[src/rtl/record_packer_if.sv]
`default_nettype none
// ============================================================================
//  Module      : record_packer_if
//  Description : Field-beat input stream and packed-record output bundle for
//                record_packer.
//                slave  - packer side: consumes beats, produces records
//                master - producer/consumer side (stimulus, upstream logic)
//  Signals     : in_valid/in_ready/in_data/in_last/in_mode  field beat stream
//                out_valid/out_ready/out_record/out_mode/out_count  record out
//                err_long  one-cycle overlong-record pulse
//  Revision    : 1.0  initial release
// ============================================================================
interface record_packer_if #(
    parameter int FIELD_W    = 8,
    parameter int NUM_FIELDS = 4,
    parameter int MODE_W     = 3
);
    localparam int CNT_W = $clog2(NUM_FIELDS + 1);

    logic                          in_valid;
    logic                          in_ready;
    logic [FIELD_W-1:0]            in_data;
    logic                          in_last;
    logic [MODE_W-1:0]             in_mode;
    logic                          out_valid;
    logic                          out_ready;
    logic [NUM_FIELDS*FIELD_W-1:0] out_record;
    logic [MODE_W-1:0]             out_mode;
    logic [CNT_W-1:0]              out_count;
    logic                          err_long;

    modport slave (
        input  in_valid, in_data, in_last, in_mode, out_ready,
        output in_ready, out_valid, out_record, out_mode, out_count, err_long
    );

    modport master (
        output in_valid, in_data, in_last, in_mode, out_ready,
        input  in_ready, out_valid, out_record, out_mode, out_count, err_long
    );
endinterface
`default_nettype wire

[src/rtl/record_packer.sv]
`default_nettype none
// ============================================================================
//  Module      : record_packer
//  Description : Collects up to NUM_FIELDS field beats into one packed record.
//                Field i lands at out_record[i*FIELD_W +: FIELD_W]; fields
//                not written by a short record read as zero. A record that
//                reaches NUM_FIELDS beats without in_last is closed early;
//                the remaining beats up to in_last are discarded and err_long
//                pulses once for the first discarded beat.
//  Ports       : clk, rst (synchronous, active-high)
//                bus (record_packer_if.slave) beat input / record output
//  Revision    : 1.0  initial release
// ============================================================================
module record_packer #(
    parameter int FIELD_W    = 8,
    parameter int NUM_FIELDS = 4,
    parameter int MODE_W     = 3
) (
    input  wire logic      clk,
    input  wire logic      rst,
    record_packer_if.slave bus
);

    localparam int CNT_W = $clog2(NUM_FIELDS + 1);
    localparam int REC_W = NUM_FIELDS * FIELD_W;

    typedef enum logic [1:0] {
        IDLE  = 2'd0,
        FILL  = 2'd1,
        OUT   = 2'd2,
        DRAIN = 2'd3
    } state_t;

    state_t             r_state;
    logic [REC_W-1:0]   r_buf;
    logic [CNT_W-1:0]   r_count;
    logic [MODE_W-1:0]  r_mode;
    // Set when the record was cut at the field limit without in_last; the
    // first beat accepted in DRAIN consumes it and raises err_long.
    logic               r_drain_pending;
    logic               r_out_valid;
    logic [REC_W-1:0]   r_out_record;
    logic [MODE_W-1:0]  r_out_mode;
    logic [CNT_W-1:0]   r_out_count;
    logic               r_err_long;

    logic               w_in_ready;
    logic               w_in_fire;
    logic               w_first;
    logic [CNT_W-1:0]   w_idx;
    logic [CNT_W-1:0]   w_cnt_next;
    logic               w_close;
    logic [MODE_W-1:0]  w_mode_next;
    logic [REC_W-1:0]   w_buf_next;

    assign w_in_ready  = !rst && (r_state != OUT);
    assign w_in_fire   = bus.in_valid && w_in_ready;
    assign w_first     = (r_state == IDLE);
    assign w_idx       = w_first ? '0 : r_count;
    assign w_cnt_next  = w_idx + CNT_W'(1);
    assign w_close     = bus.in_last || (w_cnt_next == CNT_W'(NUM_FIELDS));
    assign w_mode_next = w_first ? bus.in_mode : r_mode;

    // Assembly buffer including the current beat; the first beat of a record
    // starts from zero so short records never carry stale fields. The closing
    // beat is folded in here so the output register loads in the same edge.
    always_comb begin
        w_buf_next = w_first ? '0 : r_buf;
        for (int i = 0; i < NUM_FIELDS; i++) begin
            if (w_idx == CNT_W'(i)) begin
                w_buf_next[i*FIELD_W +: FIELD_W] = bus.in_data;
            end
        end
    end

    always_ff @(posedge clk) begin
        if (rst) begin
            r_state         <= IDLE;
            r_buf           <= '0;
            r_count         <= '0;
            r_mode          <= '0;
            r_drain_pending <= 1'b0;
            r_out_valid     <= 1'b0;
            r_out_record    <= '0;
            r_out_mode      <= '0;
            r_out_count     <= '0;
            r_err_long      <= 1'b0;
        end else begin
            r_err_long <= 1'b0;
            case (r_state)
                IDLE, FILL: begin
                    if (w_in_fire) begin
                        r_buf   <= w_buf_next;
                        r_count <= w_cnt_next;
                        r_mode  <= w_mode_next;
                        if (w_close) begin
                            r_state         <= OUT;
                            r_out_valid     <= 1'b1;
                            r_out_record    <= w_buf_next;
                            r_out_mode      <= w_mode_next;
                            r_out_count     <= w_cnt_next;
                            r_drain_pending <= !bus.in_last;
                        end else begin
                            r_state <= FILL;
                        end
                    end
                end
                OUT: begin
                    if (bus.out_ready) begin
                        r_out_valid <= 1'b0;
                        r_state     <= r_drain_pending ? DRAIN : IDLE;
                    end
                end
                DRAIN: begin
                    if (w_in_fire) begin
                        if (r_drain_pending) begin
                            r_err_long      <= 1'b1;
                            r_drain_pending <= 1'b0;
                        end
                        if (bus.in_last) begin
                            r_state <= IDLE;
                        end
                    end
                end
                default: r_state <= IDLE;
            endcase
        end
    end

    assign bus.in_ready   = w_in_ready;
    assign bus.out_valid  = r_out_valid;
    assign bus.out_record = r_out_record;
    assign bus.out_mode   = r_out_mode;
    assign bus.out_count  = r_out_count;
    assign bus.err_long   = r_err_long;

endmodule
`default_nettype wire

[src/flat_wrapper.sv]
// flat-port wrapper written by rule: the top's interface ports become plain ports
module record_packer_flat 
#(
    parameter int FIELD_W    = 8,
    parameter int NUM_FIELDS = 4,
    parameter int MODE_W     = 3
)
  (clk, rst, bus_in_valid, bus_in_data, bus_in_last, bus_in_mode, bus_out_ready, bus_in_ready, bus_out_valid, bus_out_record, bus_out_mode, bus_out_count, bus_err_long);
  record_packer_if #(.FIELD_W(FIELD_W), .NUM_FIELDS(NUM_FIELDS), .MODE_W(MODE_W)) bus_i ();
  input  wire logic clk;
  input  wire logic rst;
  input wire logic [$bits(bus_i.in_valid)-1:0] bus_in_valid;
  input wire logic [$bits(bus_i.in_data)-1:0] bus_in_data;
  input wire logic [$bits(bus_i.in_last)-1:0] bus_in_last;
  input wire logic [$bits(bus_i.in_mode)-1:0] bus_in_mode;
  input wire logic [$bits(bus_i.out_ready)-1:0] bus_out_ready;
  output wire logic [$bits(bus_i.in_ready)-1:0] bus_in_ready;
  output wire logic [$bits(bus_i.out_valid)-1:0] bus_out_valid;
  output wire logic [$bits(bus_i.out_record)-1:0] bus_out_record;
  output wire logic [$bits(bus_i.out_mode)-1:0] bus_out_mode;
  output wire logic [$bits(bus_i.out_count)-1:0] bus_out_count;
  output wire logic [$bits(bus_i.err_long)-1:0] bus_err_long;
  assign bus_i.in_valid = bus_in_valid;
  assign bus_i.in_data = bus_in_data;
  assign bus_i.in_last = bus_in_last;
  assign bus_i.in_mode = bus_in_mode;
  assign bus_i.out_ready = bus_out_ready;
  assign bus_in_ready = bus_i.in_ready;
  assign bus_out_valid = bus_i.out_valid;
  assign bus_out_record = bus_i.out_record;
  assign bus_out_mode = bus_i.out_mode;
  assign bus_out_count = bus_i.out_count;
  assign bus_err_long = bus_i.err_long;
  record_packer #(.FIELD_W(FIELD_W), .NUM_FIELDS(NUM_FIELDS), .MODE_W(MODE_W)) u_core (.clk(clk), .rst(rst), .bus(bus_i));
endmodule
[config.mk]
export PLATFORM = ihp-sg13g2
export DESIGN_NAME = record_packer_flat
export DESIGN_NICKNAME = d
export VERILOG_FILES = /design/src/rtl/record_packer_if.sv /design/src/rtl/record_packer.sv /design/src/flat_wrapper.sv
export SDC_FILE = /design/constraint.sdc
export NUM_CORES = 1
export LEC_CHECK = 0
export ABC_CLOCK_PERIOD_IN_PS = 1510
export BUFFER_PORTS_ARGS = -buffer_cell sg13g2_buf_1
export CAP_MARGIN = 20
export CORE_UTILIZATION = 49
export CTS_BUF_LIST = sg13g2_buf_16
export DETAILED_ROUTE_END_ITERATION = 6
export PLACE_DENSITY = 0.81
export SLEW_MARGIN = 5
export SYNTH_ARGS = -nofsm -noshare
export SYNTH_HDL_FRONTEND = slang
export SYNTH_SLANG_ARGS = --single-unit
export TNS_END_PERCENT = 100
[constraint.sdc]
create_clock -name clk -period 1.51 [get_ports clk]
set_input_delay 0.302 -clock clk [delete_from_list [all_inputs] [get_ports clk]]
set_output_delay 0.302 -clock clk [all_outputs]
set_load 0.1 [all_outputs]
Word-level counts from Yosys, hierarchy flattened
Index checks and enable logic that the tools add are counted.

cells by class
  $add $sub $neg = 1
  multipliers = 0
  div/mod/pow operators = 0
  order comparisons = 0
  eq/ne operators = 13
  shift operators = 0
  mux-type cells = 23
  bitwise gates (word level) = 2
  reductions and logical operators = 16

operators with widths
  operator                                              count
  two-way mux 32 bit                                    1
  two-way mux 8 bit                                     4
  two-way mux 2 bit                                     6
  AND reduction 4 bit                                   3
  two-way mux 1 bit                                     7
  equality test 3 x 2 -> 1 bit (second input constant)  2
  two-way mux 3 bit                                     2
  != test 2 x 1 -> 1 bit (second input constant)        3
  != test 2 bit (second input constant)                 3
  one-hot mux 2 bit (3 select lines)                    1
  equality test 2 bit (second input constant)           2
  one-hot mux 1 bit (2 select lines)                    2
  nonzero test 2 bit                                    2
  adder 3 x 1 -> 3 bit (second input constant)          1
  equality test 3 x 1 -> 1 bit (second input constant)  1
  equality test 3 bit (second input constant)           1
  logical NOT 3 bit                                     1
  AND reduction 3 bit                                   1
  OR reduction 3 bit                                    1
  equality test 2 x 1 -> 1 bit (second input constant)  1
  logical AND 1 bit                                     2
  logical NOT 1 bit                                     2
  logical NOT 2 bit                                     1
  inverter 1 bit                                        2
  3 further kinds                                       3

word-level totals
  register bits = 81
  latch bits = 0
  memory bits (writable) = 0
  memory bits (read-only) = 0
  word-level logic and storage cells = 65
  memories kept = 0

Longest topological paths before layout
Gate-level depths: netlist of run 1.

  depth in word-level cells = 8
  depth in mapped cells = 8

Least setup slack after synthesis of run 1
OpenSTA, ideal clock, no wires.

  path kind = in2out
  from = in rst
  to = out bus_in_ready
  arrival time = 1,372 ps
  required time = 1,208 ps
  setup slack = -164 ps
  cell stages on the path = 5
  buffers on the path = 4
  path through = buf_4 > buf_2 > buf_2 > buf_1 > nor2_1

between the ends
  word-level cells in the longest chain between the ends = 2

RTL lines
  element            RTL line             source
  from (decl)        flat_wrapper.sv:11   input wire logic rst;
  logical NOT 1 bit  record_packer.sv:56  assign w_in_ready = !rst && (r_state != OUT);
  logical AND 1 bit  record_packer.sv:56
  to (decl)          flat_wrapper.sv:17   output wire logic [$bits(bus_i.in_ready)-1:0] bus_in_ready;

Every way passes these cells.

Worst setup path in the final report of run 1
  from = reg u_core.r_state[0]
  to = reg u_core.r_out_record[19] (netlist: u_core.bus.out_record[19])

between the ends
  word-level cells in the longest chain between the ends = 6

RTL lines
  element                               RTL line                                  source
  from (decl)                           record_packer.sv:34                       state_t r_state;
  from (signal assigned)                record_packer.sv:111                      r_state <= r_drain_pending ? DRAIN : IDLE;
  logical NOT 2 bit                     record_packer.sv:58, record_packer.sv:90
  two-way mux 3 bit                     record_packer.sv:59                       assign w_idx = w_first ? '0 : r_count;
  adder 3 x 1 -> 3 bit                  record_packer.sv:60                       assign w_cnt_next = w_idx + CNT_W'(1);
  equality test 3 bit                   record_packer.sv:61                       assign w_close = bus.in_last || (w_cnt_next == CNT_W'(NUM_FIELDS));
  logical OR 1 bit                      record_packer.sv:61
  AND reduction 3 bit (no source line)  --
  to (signal assigned)                  record_packer.sv:99                       r_out_record <= w_buf_next;
  to (decl)                             record_packer.sv:42                       logic [REC_W-1:0] r_out_record;

Several ways; a longest one is shown, not always the timed one.
A chain may end at the register's enable or synchronous reset.

==> out/metrics.csv, run 1 <==
metric,value,unit
max-fanout violation count,1,
final setup vio count,0,
first-pass GRT wire length,25500,um
routability cong.,0.525,
RR Startpoint,u_core.r_state[0],
failing checks,fanout limit,
warnings from Yosys,1,
via/cell ratio,5.82,
"Clk Latency, worst-skew pair",0.21,ns
GR Util All Layers,8.56,%
syn_area_per_cell,16.5,um^2
Synth area leader,dfrbpq_1,
final WL,16200,um
slew at the pin closest to its max-slew limit,0.432,ns
root buf cell,buf_16,
CTS H-Tree Depth,4,
Worst Path Arrival,1.43,ns
sequential area share after synthesis,50.3,%
Tmin final,1.35,ns
fmax,741,MHz
share of cells above drive strength 1,5.15,%
routed len/inst,24.6,um
clock skew,0.00356,ns
nets,663,
Final Cycle Share,89.3,%
HP Start,bus_out_ready,
Worst Reg-to-Reg Cells,6,
site row count,33,
CP Class,flop to flop,
CTS tree,built,
Synth top area share,50.3,%
setup tns final,0,ns
vias in the first global route,3914,
Final Cell Area,0.00965,mm^2
Overall Power,0.00580,W
Crit Path Max Fanout,8,
hpwl dp,12600,um
die area,0.0262,mm^2
initial core utilization,50.1,%
core area,0.0157,mm^2
first-iteration detailed-routing DRC count,316,
endpoints failing hold,0,
FF-to-FF End,u_core.bus.out_record[19],
via count,3838,
Mapped Cells,478,
TritonCTS Sinks,81,
Hold Path Sink,u_core.bus.out_valid,
number of I/O pins,57,
Yosys reg bits,81,
Cell Pwr Density,602,mW/mm^2
total congestion overflow,0,
dpl cell area,0.00879,mm^2
Die Height,162,um
synthesized area,0.00789,mm^2
Clock transition at path regs,0.03,ns
maxcap violations,0,
status,"complete, but fails checks",
hold_ws,0.266,ns
postcts setup bufs,0,
VDD IR max,18.6,mV
Synth-to-Final Area Change,22.3,%
Critical path origin,u_core.r_state[0],
Die X-Extent,162,um
HP Class,primary input to flop,
fin. max-slew vios,0,
number of remaining DRC errors,0,
I/O Buffers,56,
Netlist cell types,31,
antenna violations before repair,0,
RSZ-0062 raised after global routing,false,
largest net degree at the start of global routing,17,
CP Capture Type,flop,
CP required,1.59,ns
"Gates resized, CTS repair",0,
diode count,0,
DRT Pass-1 Iters,4,
Relative slew margins,82.8,%
Clock Tree Buf Depth,2,
# Taps,0,
CP Launch Type,flop,
Num CTS Buffers,17,
CTS Hold Bufs,0,
"antenna viol nets, final",0,
hold depth,2,
Static Leakage,432,nW
Synth area leaders,"dfrbpq_1 50%, o21ai_1 9.3%, mux2_1 6.7%",
R2R Setup Slk,0.16,ns
[worst max-delay path by stage]
stage	cells after the start	slack [ns]	end
2_1_floorplan	5	0.11	bus_in_ready
3_3_place_gp	6	0.22	u_core.r_buf[3]
3_5_place_dp	7	0.18	u_core.r_buf[21]
4_1_cts	6	0.17	u_core.bus.out_record[19]
5_1_grt	6	0.05	u_core.bus.out_record[18]
6_report	6	0.16	u_core.bus.out_record[19]
[sequential cells by signal (all words and copies together) (netlist names)]
name,count
u_core.bus.out_record,32
u_core.r_buf,32
u_core.bus.out_count,3
u_core.bus.out_mode,3
u_core.r_count,3
u_core.r_mode,3
u_core.r_state,2
u_core.bus.err_long,1
u_core.bus.out_valid,1
u_core.r_drain_pending,1
[where the power goes]
group	total, W	switching, W	internal, W
Sequential	0.00299	0.0000215	0.00297
Combinational	0.000425	0.000313	0.000112
Clock	0.00239	0.000738	0.00165
[worst max-delay path, cell delays in order (launching register included)]
cell	delay [ns]
dfrbpq_1	0.26
buf_1	0.17
nand3b_1	0.20
nor2_2	0.12
nand2_1	0.16
buf_1	0.19
o21ai_1	0.12
[cell type report]
type / count / area [um^2]
inverters: 39 / 212
repair buffers: 114 / 855
fillers: 847 / 6100
tie cells: 81 / 588
clock buffers: 17 / 771
clock inverters: 15 / 81.6
flip-flops and latches: 81 / 3970
multi-input cells: 313 / 3170
[cell usage after synthesis, drive strengths merged]
cell type,n
a21o,5
a21oi,51
a221oi,5
a22oi,9
and2,3
and4,9
buf,44
dfrbpq,81
inv,39
mux2,29
nand2,32
nand2b,3
nand3,27
nand3b,2
nand4,1
nor2,24
nor2b,14
nor3,12
nor4,1
o21ai,81
or2,3
or3,1
tiehi,1
xor2,1
[through the flow]
step	utilization (%)	setup slack (ns)	cells
floorplan	-	0.112	558
global placement	55.8	0.223	628
detailed placement	55.8	0.180	628
CTS	61.3	0.173	660
global route	61.3	0.0513	660
finish	61.3	0.161	660
[logic make-up (layout without fill, tap and decap cells)]
group | after synthesis | count (layout) | share of synthesized area [%]
buf+inv | 83 | 185 | 9.41
xor+xnor | 1 | 1 | 0.184
compound gates | 151 | 151 | 18.2
simple gates | 132 | 132 | 15.2
mux | 29 | 29 | 6.67
other cells | 1 | 81 | 0.0920
flops | 81 | 81 | 50.3
[routing by layer]
metal	GRT usage [%]	routed length (um)
Metal2	21.8	8580
Metal4	0.660	841
Metal3	12.9	6790
Metal5	0	0
[cell usage in the layout, fill, tap and decap left out, drive strengths merged, types with 9 or more instances in the layout]
cell	netlist	final
a21oi	51	51
a22oi	9	9
and4	9	9
buf	44	131
dfrbpq	81	81
inv	39	54
mux2	29	29
nand2	32	32
nand3	27	27
nor2	24	24
nor2b	14	14
nor3	12	12
o21ai	81	81
tiehi	1	81
No activity file was read; power rests on OpenSTA's default activity.
==> inputs of run 2 (changes only) <==
- ABC_AREA: not set -> 1
- BUFFER_PORTS_ARGS: -buffer_cell sg13g2_buf_1 -> not set
- DONT_BUFFER_PORTS: not set -> 1
- PLACE_DENSITY: 0.81 -> 0.77
==> out/metrics.csv, run 2 <==
metric,value,unit,change
Relative slew margins,82.0,%,was 82.8%
diode count,0,,unchanged
Worst Path Arrival,1.48,ns,was 1.43 ns
part of the power in registers,53.8,%,was 51.5%
CP Launch Type,flop,,unchanged
DRT Pass-1 Iters,4,,unchanged
routed len/inst,21.7,um,was 24.6 um
CTS H-Tree Depth,4,,unchanged
Synth area leader,dfrbpq_1,,unchanged
GR Util All Layers,7.88,%,was 8.56%
CTS Hold Bufs,0,,unchanged
Synth area leaders,"dfrbpq_1 52%, nand2_1 15%, nor2_1 7.9%",,"was dfrbpq_1 50%, o21ai_1 9.3%, mux2_1 6.7%"
Sw Ratio,18.9,%,was 18.5%
share of cells above drive strength 1,6.68,%,was 5.15%
first-pass GRT wire length,23000,um,was 25500 um
CP Capture Type,flop,,unchanged
number of I/O pins,57,,unchanged
fmax,718,MHz,was 741 MHz
Util after Layout,60.8,%,was 61.3%
nets,662,,was 663
Die Height,160,um,was 162 um
hold_ws,0.150,ns,was 0.266 ns
total congestion overflow,0,,unchanged
Final Cell Area,0.00911,mm^2,was 0.00965 mm^2
combinational power share,6.2,%,was 7.3%
"antenna viol nets, final",0,,unchanged
I/O Buffers,0,,was 56
first-iteration detailed-routing DRC count,224,,was 316
vias in the first global route,3521,,was 3914
TritonCTS Sinks,81,,unchanged
setup tns final,0,ns,unchanged
CP required,1.60,ns,was 1.59 ns
final WL,14300,um,was 16200 um
Yosys reg bits,81,,unchanged
ys flop type,dfrbpq_1,,unchanged
slew at the pin closest to its max-slew limit,0.450,ns,was 0.432 ns
Crit Path Max Fanout,8,,unchanged
via/cell ratio,5.45,,was 5.82
max-fanout violation count,1,,unchanged
root buf cell,buf_16,,unchanged
routability cong.,0.480,,was 0.525
Num CTS Buffers,17,,unchanged
CP Class,flop to flop,,unchanged
warnings from Yosys,1,,unchanged
sequential area share after synthesis,52.2,%,was 50.3%
initial core utilization,50.7,%,was 50.1%
synthesized area,0.00760,mm^2,was 0.00789 mm^2
clock skew,0.00452,ns,was 0.00356 ns
Synth top area share,52.2,%,was 50.3%
VDD IR max,32.2,mV,was 18.6 mV
"count leader, synth",nand2_1,,
site row count,32,,was 33
Cell Pwr Density,650,mW/mm^2,was 602 mW/mm^2
Clock transition at path regs,0.02,ns,was 0.03 ns
"Clk Latency, worst-skew pair",0.21,ns,about the same
Clock Power Share,40.0,%,was 41.2%
Die X-Extent,160,um,was 162 um
sw power,0.00112,W,was 0.00107 W
status,"complete, but fails checks",,unchanged
Synth top cells by count,"158 x nand2_1, 83 x nor2_1, 81 x dfrbpq_1",,"was 81 x dfrbpq_1, 81 x o21ai_1, 51 x a21oi_1"
Netlist cell types,22,,was 31
Tmin final,1.39,ns,was 1.35 ns
# Taps,0,,unchanged
syn_area_per_cell,14.3,um^2,was 16.5 um^2
endpoints failing hold,0,,unchanged
failing checks,fanout limit,,unchanged
"commonest non-fill, non-tap cell in the layout",nand2_1,,was buf_1
non-filler instance count after layout,659,,was 660
Static Leakage,414,nW,was 432 nW
CTS tree,built,,unchanged
hpwl dp,10900,um,was 12600 um
Mapped Cells,531,,was 478
via count,3590,,was 3838
dpl cell area,0.00824,mm^2,was 0.00879 mm^2
placed cells,627,,was 628
postcts setup bufs,0,,unchanged
most frequent cells in the layout,"158 x nand2_1, 82 x nor2_1, 81 x dfrbpq_1, 81 x tiehi, 40 x a21oi_1",,"was 107 x buf_1, 81 x o21ai_1, 81 x dfrbpq_1, 81 x tiehi, 54 x inv_1"
core area,0.0150,mm^2,was 0.0157 mm^2
largest net degree at the start of global routing,40,,was 17
maxcap violations,0,,unchanged
Clock Tree Buf Depth,2,,unchanged
die area,0.0254,mm^2,was 0.0262 mm^2
Final Cycle Share,92.2,%,was 89.3%
HP Class,primary input to flop,,unchanged
RSZ-0062 raised after global routing,false,,unchanged
Power Internal,0.00480,W,was 0.00473 W
fin. max-slew vios,0,,unchanged
Synth-to-Final Area Change,19.9,%,was 22.3%
number of remaining DRC errors,0,,unchanged
final setup vio count,0,,unchanged
antenna violations before repair,0,,unchanged
==> run 2: cell count changes in the layout (fill, tap and decap cells not counted), sizes merged, moves of 11 or more <==
cell | before | now
nand2 | 32 | 162
buf | 131 | 66
nor2 | 24 | 86
o21ai | 81 | 36
mux2 | 29 | 0
inv | 54 | 32
nand2b | 3 | 20
a21oi | 51 | 40
==> run 2: through the flow <==
step | worst slack (ns) | power, W
global placement | 0.125 | 0.00355
floorplan | 0.0901 | 0.00348
CTS | 0.0238 | 0.00595
global route | 0.00660 | 0.00609
detailed placement | 0.0590 | 0.00356
finish | 0.117 | 0.00592
==> run 2: worst max-delay path: stages, from the launching register on <==
cell and delay [ns]:
dfrbpq_1 0.25, nor2_2 0.13, nor2b_2 0.08, nand3_1 0.12, nand2_1 0.11, nand2_2 0.08, buf_1 0.14, buf_1 0.17
nand2b_1 0.07, nand2_1 0.05, nor2_1 0.06
==> run 2: logic make-up (layout without fill, tap and decap cells) <==
logic type / after synthesis / after routing / share of synthesized area, %
and+or+nand+nor: 322 / 322 / 33.0
DFF: 81 / 81 / 52.2
other: 1 / 81 / 0.0956
buffers and inverters: 50 / 98 / 5.40
AOI/OAI and AO/OA: 77 / 77 / 9.22
==> run 2: worst paths after layout <==
kind,start,endpoint,slack (ns),cells after the start
setup reg to reg,u_core.r_state[1],u_core.bus.out_record[25],0.12,10
setup / recovery,u_core.r_state[1],u_core.bus.out_record[25],0.12,10
hold / removal,rst,u_core.r_mode[2],0.15,1
hold reg to reg,u_core.r_mode[0],u_core.r_mode[0],0.29,2
==> run 2: final cells by class <==
| class | count | area [um^2] |
|---|---|---|
| repair buffers | 49 | 385 |
| inverters | 17 | 99.8 |
| multi-input cells | 399 | 3210 |
| fillers | 797 | 5870 |
| flip-flops and latches | 81 | 3970 |
| tie cells | 81 | 588 |
| clock inverters | 15 | 81.6 |
| clock buffers | 17 | 771 |
==> run 2: what timing repair did <==
item | CTS | global route
gates resized for setup | 0 | 6
hold endpoints to repair | 0 | 0
endpoints found under the setup margin | 0 | 33
==> run 2: metal layers <==
metal,up-vias,track usage (%),routed length (um)
Metal5,-,0,52
Metal4,7,0.177,673
Metal3,110,11.1,5740
Metal2,1552,21.5,7810
Metal1,1921,-,-
==> run 2: power by group through the flow <==
stage                     Clock, W  Sequential [W]  Combinational (W)
final                      0.00237         0.00318           0.000366
after global routing       0.00249         0.00319           0.000411
after CTS                  0.00241         0.00318           0.000358
after detailed placement         0         0.00321           0.000354
after global placement           0         0.00320           0.000342
after floorplan                  0         0.00320           0.000277
